<file path="src/rtl/rv32i_multicycle_ctrl.sv">
// rv32i_multicycle_ctrl: multi-cycle RV32I control path.
// Owns PC, IR and old-PC. Sequences fetch/decode/execute/memory/writeback over a
// single shared req/ready memory port, and raises traps for misaligned fetch,
// misaligned data, bus timeout and illegal opcodes.
// Optional: define PERF_COUNTERS_EN to add cycle_count/instret_count outputs.
module rv32i_multicycle_ctrl #(
  parameter logic [31:0] RESET_PC    = 32'h0000_0000,
  parameter int unsigned MEM_TIMEOUT = 15
) (
  input  logic        clk,
  input  logic        reset,
  output logic        mem_req,
  output logic        mem_we,
  output logic [3:0]  mem_wstrb,
  output logic [31:0] mem_addr,
  output logic [31:0] mem_wdata,
  input  logic [31:0] mem_rdata,
  input  logic        mem_ready,
  output logic [31:0] instr,
  output logic [31:0] pc,
  output logic [31:0] old_pc,
  input  logic [31:0] alu_result,
  input  logic [31:0] rs2_data,
  input  logic        branch_taken,
  output logic        alu_src_a,
  output logic        alu_src_b,
  output logic        reg_write,
  output logic [1:0]  wb_sel,
  output logic [31:0] load_data,
  output logic        halted,
  output logic [1:0]  trap_cause
`ifdef PERF_COUNTERS_EN
  ,
  output logic [63:0] cycle_count,
  output logic [63:0] instret_count
`endif
);

  typedef enum logic [2:0] {IDLE, FETCH, DECODE, EXEC, MEM, WB, TRAP} state_t;

  localparam logic [7:0] TO_LAST = 8'(MEM_TIMEOUT - 1);

  state_t      state, state_nxt;
  logic [1:0]  cause_nxt;
  logic [31:0] addr_q;
  logic [7:0]  wait_cnt;

  // Opcode decode from the instruction register
  logic is_lui, is_auipc, is_jal, is_jalr, is_branch, is_load, is_store, is_opimm, is_op;
  logic known, misal;
  assign is_lui    = instr[6:0] == 7'b0110111;
  assign is_auipc  = instr[6:0] == 7'b0010111;
  assign is_jal    = instr[6:0] == 7'b1101111;
  assign is_jalr   = instr[6:0] == 7'b1100111;
  assign is_branch = instr[6:0] == 7'b1100011;
  assign is_load   = instr[6:0] == 7'b0000011;
  assign is_store  = instr[6:0] == 7'b0100011;
  assign is_opimm  = instr[6:0] == 7'b0010011;
  assign is_op     = instr[6:0] == 7'b0110011;

  // Loads allow B/H/W/BU/HU, stores B/H/W; other funct3 codes are illegal.
  assign known = is_lui | is_auipc | is_jal | is_jalr | is_branch | is_opimm | is_op |
                 (is_load  & (instr[13:12] != 2'b11) & !(instr[14] & instr[13])) |
                 (is_store & (instr[13:12] != 2'b11) & !instr[14]);

  assign misal = (instr[13:12] == 2'b01 && addr_q[0]) ||
                 (instr[13:12] == 2'b10 && addr_q[1:0] != 2'b00);

  // a=old_pc for PC-relative targets; b=imm everywhere except register-register ops
  // (branch targets are old_pc+imm; the compare itself arrives on branch_taken).
  assign alu_src_a = is_auipc | is_jal | is_branch;
  assign alu_src_b = !is_op;
  assign wb_sel    = is_lui ? 2'b00 : (is_jal | is_jalr) ? 2'b10 : is_load ? 2'b11 : 2'b01;
  assign halted    = state == TRAP;

  // Load lane extraction with sign/zero extension
  logic [31:0] rd_sh, ld_ext;
  always_comb begin
    rd_sh = mem_rdata >> {addr_q[1:0], 3'b000};
    case (instr[14:12])
      3'b000:  ld_ext = {{24{rd_sh[7]}}, rd_sh[7:0]};
      3'b001:  ld_ext = {{16{rd_sh[15]}}, rd_sh[15:0]};
      3'b100:  ld_ext = {24'b0, rd_sh[7:0]};
      3'b101:  ld_ext = {16'b0, rd_sh[15:0]};
      default: ld_ext = rd_sh;
    endcase
  end

  // Next state, trap cause and bus/regfile strobes
  always_comb begin
    state_nxt = state;
    cause_nxt = trap_cause;
    mem_req   = 1'b0;
    mem_we    = 1'b0;
    mem_wstrb = 4'b0000;
    mem_addr  = 32'h0;
    mem_wdata = 32'h0;
    reg_write = 1'b0;
    case (state)
      IDLE: state_nxt = FETCH;
      FETCH: begin
        if (pc[1:0] != 2'b00) begin
          state_nxt = TRAP;
          cause_nxt = 2'b01;
        end else begin
          mem_req  = 1'b1;
          mem_addr = {pc[31:2], 2'b00};
          if (mem_ready) state_nxt = DECODE;
          else if (wait_cnt == TO_LAST) begin
            state_nxt = TRAP;
            cause_nxt = 2'b11;
          end
        end
      end
      DECODE: begin
        if (known) state_nxt = EXEC;
        else begin
          state_nxt = TRAP;
          cause_nxt = 2'b11;
        end
      end
      EXEC: begin
        if (is_branch) state_nxt = FETCH;
        else if (is_load | is_store) state_nxt = MEM;
        else state_nxt = WB;
      end
      MEM: begin
        // Misaligned data is trapped before any request reaches the bus.
        if (misal) begin
          state_nxt = TRAP;
          cause_nxt = 2'b10;
        end else begin
          mem_req  = 1'b1;
          mem_addr = {addr_q[31:2], 2'b00};
          if (is_store) begin
            mem_we = 1'b1;
            case (instr[13:12])
              2'b00: begin
                mem_wstrb = 4'b0001 << addr_q[1:0];
                mem_wdata = {24'b0, rs2_data[7:0]} << {addr_q[1:0], 3'b000};
              end
              2'b01: begin
                mem_wstrb = 4'b0011 << addr_q[1:0];
                mem_wdata = {16'b0, rs2_data[15:0]} << {addr_q[1:0], 3'b000};
              end
              default: begin
                mem_wstrb = 4'b1111;
                mem_wdata = rs2_data;
              end
            endcase
          end
          if (mem_ready) state_nxt = is_load ? WB : FETCH;
          else if (wait_cnt == TO_LAST) begin
            state_nxt = TRAP;
            cause_nxt = 2'b11;
          end
        end
      end
      WB: begin
        reg_write = 1'b1;
        state_nxt = FETCH;
      end
      TRAP: ;
      default: state_nxt = IDLE;
    endcase
  end

  // State, architectural registers and bus wait counter
  always_ff @(posedge clk or posedge reset) begin
    if (reset) begin
      state      <= IDLE;
      pc         <= RESET_PC;
      instr      <= 32'h0;
      old_pc     <= 32'h0;
      addr_q     <= 32'h0;
      load_data  <= 32'h0;
      trap_cause <= 2'b00;
      wait_cnt   <= 8'h0;
    end else begin
      state      <= state_nxt;
      trap_cause <= cause_nxt;
      // Any state change clears the counter, so each FETCH/MEM entry starts at 0.
      if (state_nxt != state) wait_cnt <= 8'h0;
      else if (mem_req) wait_cnt <= wait_cnt + 8'h1;
      case (state)
        FETCH: if (mem_req && mem_ready) begin
          instr  <= mem_rdata;
          old_pc <= pc;
          pc     <= pc + 32'd4;
        end
        EXEC: begin
          if (is_branch && branch_taken) pc <= alu_result;
          if (is_jal || is_jalr) pc <= alu_result & ~32'h1;
          if (is_load || is_store) addr_q <= alu_result;
        end
        MEM: if (mem_req && mem_ready && is_load) load_data <= ld_ext;
        default: ;
      endcase
    end
  end

`ifdef PERF_COUNTERS_EN
  // Free-running cycle and retired-instruction counters
  always_ff @(posedge clk or posedge reset) begin
    if (reset) begin
      cycle_count   <= 64'h0;
      instret_count <= 64'h0;
    end else begin
      if (state != TRAP) cycle_count <= cycle_count + 64'h1;
      if ((state == WB) || (state == EXEC && is_branch) ||
          (state == MEM && is_store && mem_req && mem_ready))
        instret_count <= instret_count + 64'h1;
    end
  end
`endif

endmodule

</file>
<file path="config.mk">
export PLATFORM = ihp-sg13g2
export DESIGN_NAME = rv32i_multicycle_ctrl
export DESIGN_NICKNAME = d
export VERILOG_FILES = /design/src/rtl/rv32i_multicycle_ctrl.sv
export SDC_FILE = /design/constraint.sdc
export NUM_CORES = 1
export LEC_CHECK = 0
export ABC_AREA = 1
export BUFFER_PORTS_ARGS = -buffer_cell sg13g2_buf_2
export CAP_MARGIN = 10
export CORE_UTILIZATION = 46
export DETAILED_ROUTE_END_ITERATION = 16
export PLACE_DENSITY = 0.78
export SETUP_SLACK_MARGIN = 0.2
export SLEW_MARGIN = 5
export SYNTH_ARGS = -nofsm -noshare
export SYNTH_HDL_FRONTEND = slang
export SYNTH_SLANG_ARGS = --single-unit
</file>
<file path="constraint.sdc">
create_clock -name clk -period 8.6 [get_ports clk]
set_clock_uncertainty 0.1 [all_clocks]
set_input_delay 1.29 -clock clk [delete_from_list [all_inputs] [get_ports clk]]
set_output_delay 1.29 -clock clk [all_outputs]
set_load 0.05 [all_outputs]
</file>
==> results of run 1 <==
[state kept, by name, indices dropped and copies added, names as in the netlist]
signal	count
addr_q	32
instr	32
load_data	32
old_pc	32
pc	32
wait_cnt	8
state	3
trap_cause	2
[report_power, final]
part / internal, W / switching [W]
registers: 0.00136 / 0.0000938
logic: 0.000279 / 0.000733
clock network: 0.000556 / 0.000275
[metal layers]
metal / part of all wire, % / global-route usage (%)
Metal2: 51 / 28.3
Metal3: 46 / 18.6
Metal4: 3.3 / 0.0781
Metal5: 0.083 / 0
[placed cells by master (no fill, tap or decap)]
cell type	netlist	final
nand2_1	186	186
and2_1	2	2
buf_16	0	16
tielo	1	2
inv_1	113	126
inv_2	3	3
buf_8	0	33
buf_2	3	303
nand4_1	9	9
buf_1	65	113
nor3_2	6	6
and3_1	8	8
o21ai_1	174	174
nand3b_1	9	9
a22oi_1	29	29
nor4_1	5	5
nand3_1	14	14
inv_4	2	2
or4_1	1	1
a21o_1	6	6
nand2_2	2	2
a221oi_1	16	16
nor2b_1	14	14
nand2b_1	3	3
dfrbpq_1	173	173
nor3_1	19	19
a21oi_1	68	68
nor2_1	59	59
xnor2_1	11	11
mux2_1	57	57
[worst max path at each step]
stage	start	end	slack, ns	cells past startpoint
floorplan	reset	addr_q[0]	4.06	1
global placement	addr_q[0]	mem_wdata[10]	5.25	10
detailed placement	addr_q[0]	mem_wdata[9]	5.19	10
CTS	addr_q[0]	mem_wdata[9]	4.78	10
global route	addr_q[0]	mem_wdata[11]	4.54	10
finish	addr_q[0]	mem_wdata[9]	4.86	10
[through the flow]
stage          power [W]  cell area (um2)  utilization, %  std cells  hold slack, ns
6_report         0.00329            21100            60.3       1469           0.171
5_1_grt          0.00342            21100            60.3       1469           0.181
4_1_cts          0.00330            21100            60.3       1469           0.175
3_5_place_dp     0.00246            19500            55.8       1407           0.167
3_3_place_gp     0.00244            19500            55.8       1407           0.166
2_1_floorplan    0.00213            16400               -       1061           0.168
[Yosys cell counts (all sizes together), types with 5 or more instances]
master | n | share of area, %
nand2 | 188 | 8.3
o21ai | 174 | 9.6
dfrbpq | 173 | 52
inv | 118 | 4.0
buf | 70 | 3.2
a21oi | 68 | 3.8
nor2 | 59 | 2.6
mux2 | 57 | 6.3
a22oi | 29 | 1.9
nor3 | 25 | 1.6
a221oi | 16 | 1.4
nand3 | 14 | 0.77
nor2b | 14 | 0.77
xnor2 | 11 | 0.97
nand3b | 9 | 0.70
nand4 | 9 | 0.60
and3 | 8 | 0.62
a21o | 6 | 0.46
nor4 | 5 | 0.33
[cells by family (layout without fill, tap and decap cells)]
logic type / after synthesis / after routing
other: 1 / 2
buffers and inverters: 188 / 596
multiplexers: 57 / 57
flip-flops: 173 / 173
XOR/XNOR: 11 / 11
AND/OR/NAND/NOR: 337 / 337
AO/OA/AOI/OAI: 293 / 293
[worst max-delay path, cell delays in order (launching register included)]
cell      delay, ns
dfrbpq_1       0.27
nor2_1         0.26
o21ai_1        0.16
nor2_1         0.16
inv_1          0.10
nor3_1         0.26
inv_1          0.16
buf_1          0.17
buf_1          0.17
nor2_1         0.09
buf_2          0.17
[area by class of cell]
class	instances	area share, %
clock buffers	49	7.14
clock inverters	13	0.336
inverters	118	3.13
multi-input cells	698	32.1
flip-flops and latches	173	40.2
tie cells	2	0.0689
repair buffers	416	16.9
==> out/qor.yml, run 1 <==
outcome:
  status: "finished, violations left"
  violations: "fanout limit"
timing:
  setup_viol: 0
  hold_violations: 0
  worst_pin_slew_ns: 0.360
  slew-limit-headroom_pct: 85.6
  max_freq_mhz: 267
  fin_setup_tns_ns: 0
  period_minus_slack_ns: 3.74
  rsz0062_at_grt: "no"
  worst_slack_ns: 4.86
  drv_fanout: 1
  fin_crit_sh_pct: 43.5
  maxSlewViolCount: 0
synth:
  yosys.area_share.xor_xnor_pct: 0.972
  synth_comb_area_leader: "compound AO/OA/AOI/OAI gates"
  synth_flop_cell: "dfrbpq_1"
  synth_compound_area_share_pct: 17.2
  synth_cell_types: 29
  synth.ff_latch_count: 173
  syn_area_um2: 16400
  yosys_warnings: 1
  muxShareOfSynthArea_pct: 6.29
  synth-seq-area-share_pct: 51.6
  synthSimpleGateAreaFrac_pct: 16.7
  avgSynthCellArea_um2: 15.5
  synth_cells: 1060
detailed_routing:
  final_antenna_net_count: 0
  metal3WireLength_um: 20400
  wl_metal4_um: 1490
  drc: 0
  wl_metal2_um: 22600
  firstDrtPassIters: 5
  via_per_inst: 6.16
  avgRoutedWirePerCell_um: 30.3
  wl_um: 44500
  drtIter0Drc: 626
  vias: 9045
floorplanning:
  die_y_um: 224
  core_area_um2: 34900
  rows: 49
  die_x_um: 224
  tap_cells: 0
  die_area_um2: 50200
  initial_core_util_pct: 47.0
  io_pins: 306
clocking:
  root_buffer: "buf_8"
  clk_latency_ns: 0.38
  cts_tree: "built"
  cts.reportedPaths.clkPinSlew_ns: 0.03
  ctsHoldBuffers: 0
  clock-sinks: 173
  cts_max_path_buffers: 3
  ctsResizeCount: 0
  cts_max_level: 5
  cts_buffers: 49
  postCtsSetupBuffers: 0
worst_setup_path:
  arrival_ns: 2.35
  crit-reg2reg-launch: "pc[3]"
  cp.required_ns: 7.21
  critPathKind: "flop to output port"
  cp_max_fo: 8
  end_kind: "output port"
  r2r-end: "pc[31]"
  reg2reg_depth: 17
  cp-start-kind: "flop"
  reg2reg_slack_ns: 5.42
placed_design:
  routabilityCongestion: 0.625
  place_ws_ns: 5.19
  port_buffers: 303
  dp_hpwl_um: 35800
layout:
  finish.net_count: 1558
  multiInputGateArea_um2: 6770
  num_antenna_cells: 0
  drive_above_1_share_pct: 24.8
  final-seq-area_um2: 8480
  area_delta_synth_final_pct: 28.1
  fill_cells: 1840
global_route:
  grt_pass1_vias: 9037
  grt_pass1_wl_um: 66500
  antenna_found_initial: 0
  grt_usage_pct: 11.5
  grt_max_degree: 17
  overflow: 0
worst_hold_path:
  min-delay-start: "old_pc[1]"
  whs_endpoint: "old_pc[1]"
  hold_class: "flop to flop"
  holdPathStages: 1
power:
  peakVddDrop_uv: 2850
  leakage_nw: 1020
  powerDensity_nw_per_um2: 156
run:
  drv_cap: 0
Note: power is estimated with default switching activity, not from simulation.
==> run 2, diff against run 1 <==
==> constraint.sdc (replaced) <==
create_clock -name clk -period 3.8 [get_ports clk]
set_clock_uncertainty 0.1 [all_clocks]
set_input_delay 0.57 -clock clk [delete_from_list [all_inputs] [get_ports clk]]
set_output_delay 0.57 -clock clk [all_outputs]
set_load 0.05 [all_outputs]
==> out/qor.yml, run 2 (synthesis results as in run 1) <==
outcome:
  status: "finished, violations left"
  violations: "fanout limit"
timing:
  fin_setup_tns_ns: 0
  rsz0062_at_grt: "no"
  period_minus_slack_ns: 3.02
  worst_pin_slew_ns: 0.405
  fin_crit_sh_pct: 79.5
  max_freq_mhz: 331
  setup_viol: 0
  maxSlewViolCount: 0
  drv_fanout: 1
  fin_hold_ws_ns: 0.181
  hold_violations: 0
  slew-limit-headroom_pct: 83.9
  worst_slack_ns: 0.778
detailed_routing:
  final_antenna_net_count: 0
  via_per_inst: 6.15
  drtIter0Drc: 670
  drc: 0
  wl_metal2_um: 21900
  firstDrtPassIters: 5
  wl_metal4_um: 1440
  vias: 9039
  wl_um: 43800
  avgRoutedWirePerCell_um: 29.8
  metal3WireLength_um: 20400
clocking:
  clk_latency_ns: 0.37
  cts_max_path_buffers: 3
  cts_buffers: 49
  clock-sinks: 173
  postCtsSetupBuffers: 0
  cts_max_level: 5
  cts_tree: "built"
  ctsHoldBuffers: 0
  root_buffer: "buf_8"
  ctsResizeCount: 0
  cts.reportedPaths.clkPinSlew_ns: 0.03
worst_setup_path:
  end_kind: "flop"
  cp-start-kind: "flop"
  critPathKind: "flop to flop"
  crit-reg2reg-launch: "pc[3]"
  reg2reg_slack_ns: 0.78
  r2r-end: "pc[31]"
  reg2reg_depth: 17
  cp.required_ns: 3.95
  arrival_ns: 3.17
  cp_max_fo: 5
placed_design:
  routabilityCongestion: 0.610
  port_buffers: 303
  dp_hpwl_um: 35400
  placed_cells: 1407
  place_ws_ns: 0.839
floorplanning:
  tap_cells: 0
  core_area_um2: 34900
  die_y_um: 224
  die_area_um2: 50200
  die_x_um: 224
  io_pins: 306
  initial_core_util_pct: 47.0
  rows: 49
global_route:
  overflow: 0
  grt_max_degree: 17
  grt_usage_pct: 11.3
  grt_pass1_vias: 9127
  grt_pass1_wl_um: 65800
  antenna_found_initial: 0
layout:
  num_antenna_cells: 0
  final_common_cell: "buf_2"
  area_delta_synth_final_pct: 28.2
  layout.cells.non_filler: 1469
  final_core_util_pct: 60.3
  layout_common_cells: "buf_2 (304), nand2_1 (186), o21ai_1 (174)"
  finish.net_count: 1558
  drive_above_1_share_pct: 25.0
worst_hold_path:
  hold_class: "flop to flop"
  holdPathStages: 1
  min-delay-start: "old_pc[0]"
  whs_endpoint: "old_pc[0]"
run:
  drv_cap: 0
power:
  leakage_nw: 1020
  powerDensity_nw_per_um2: 353
  peakVddDrop_uv: 10100
run 2: layout make-up:
type                            count  area, um2
Clock buffer                       49       1500
Tie cell                            2       14.5
Timing Repair Buffer              416       3570
Clock inverter                     13       70.8
Sequential cell                   173       8480
Multi-Input combinational cell    698       6770
Inverter                          118        660
Fill cell                        1809      13900
run 2: worst max path at each step:
stage                          from           end  slack [ns]  depth (start not counted)
after floorplan           instr[13]  mem_wdata[0]        0.65                         12
after global placement        pc[3]        pc[31]        0.96                         17
after detailed placement      pc[5]        pc[31]        0.84                         17
after CTS                 addr_q[1]  mem_wdata[6]        0.78                         10
after global routing          pc[3]        pc[31]        0.53                         17
final                         pc[3]        pc[31]        0.78                         17
run 2: worst max-delay path, stage by stage (launching register included):
cell and delay [ns]:
dfrbpq_1 0.20, nand2_2 0.08, nor3_2 0.10, nand4_1 0.21
nor3_2 0.18, nand4_1 0.22, nor3_2 0.16, nand4_1 0.28
nor3_2 0.21, nand3_1 0.26, nor3_2 0.18, nand3_1 0.22
nor3_2 0.19, nand2_1 0.10, nand2_1 0.05, nand3_1 0.07
nand2_1 0.05, nand2_2 0.04
run 2: metal layers:
layer	vias to the layer above	global-route usage [%]	part of all wire, %
Metal5	-	0	0.0046
Metal4	2	0.174	3.3
Metal3	282	18.6	47
Metal2	4239	27.1	50
Metal1	4516	-	-
run 2: report_power, final:
part	internal, W	switching [W]	total [W]
Combinational	0.000632	0.00167	0.00230
Clock	0.00126	0.000606	0.00187
Sequential	0.00307	0.000205	0.00327
run 2: through the flow:
stage,area (um2),total power (W)
finish,21100,0.00744
global route,21100,0.00772
global placement,19500,0.00553
detailed placement,19500,0.00557
CTS,21100,0.00745
floorplan,16400,0.00482
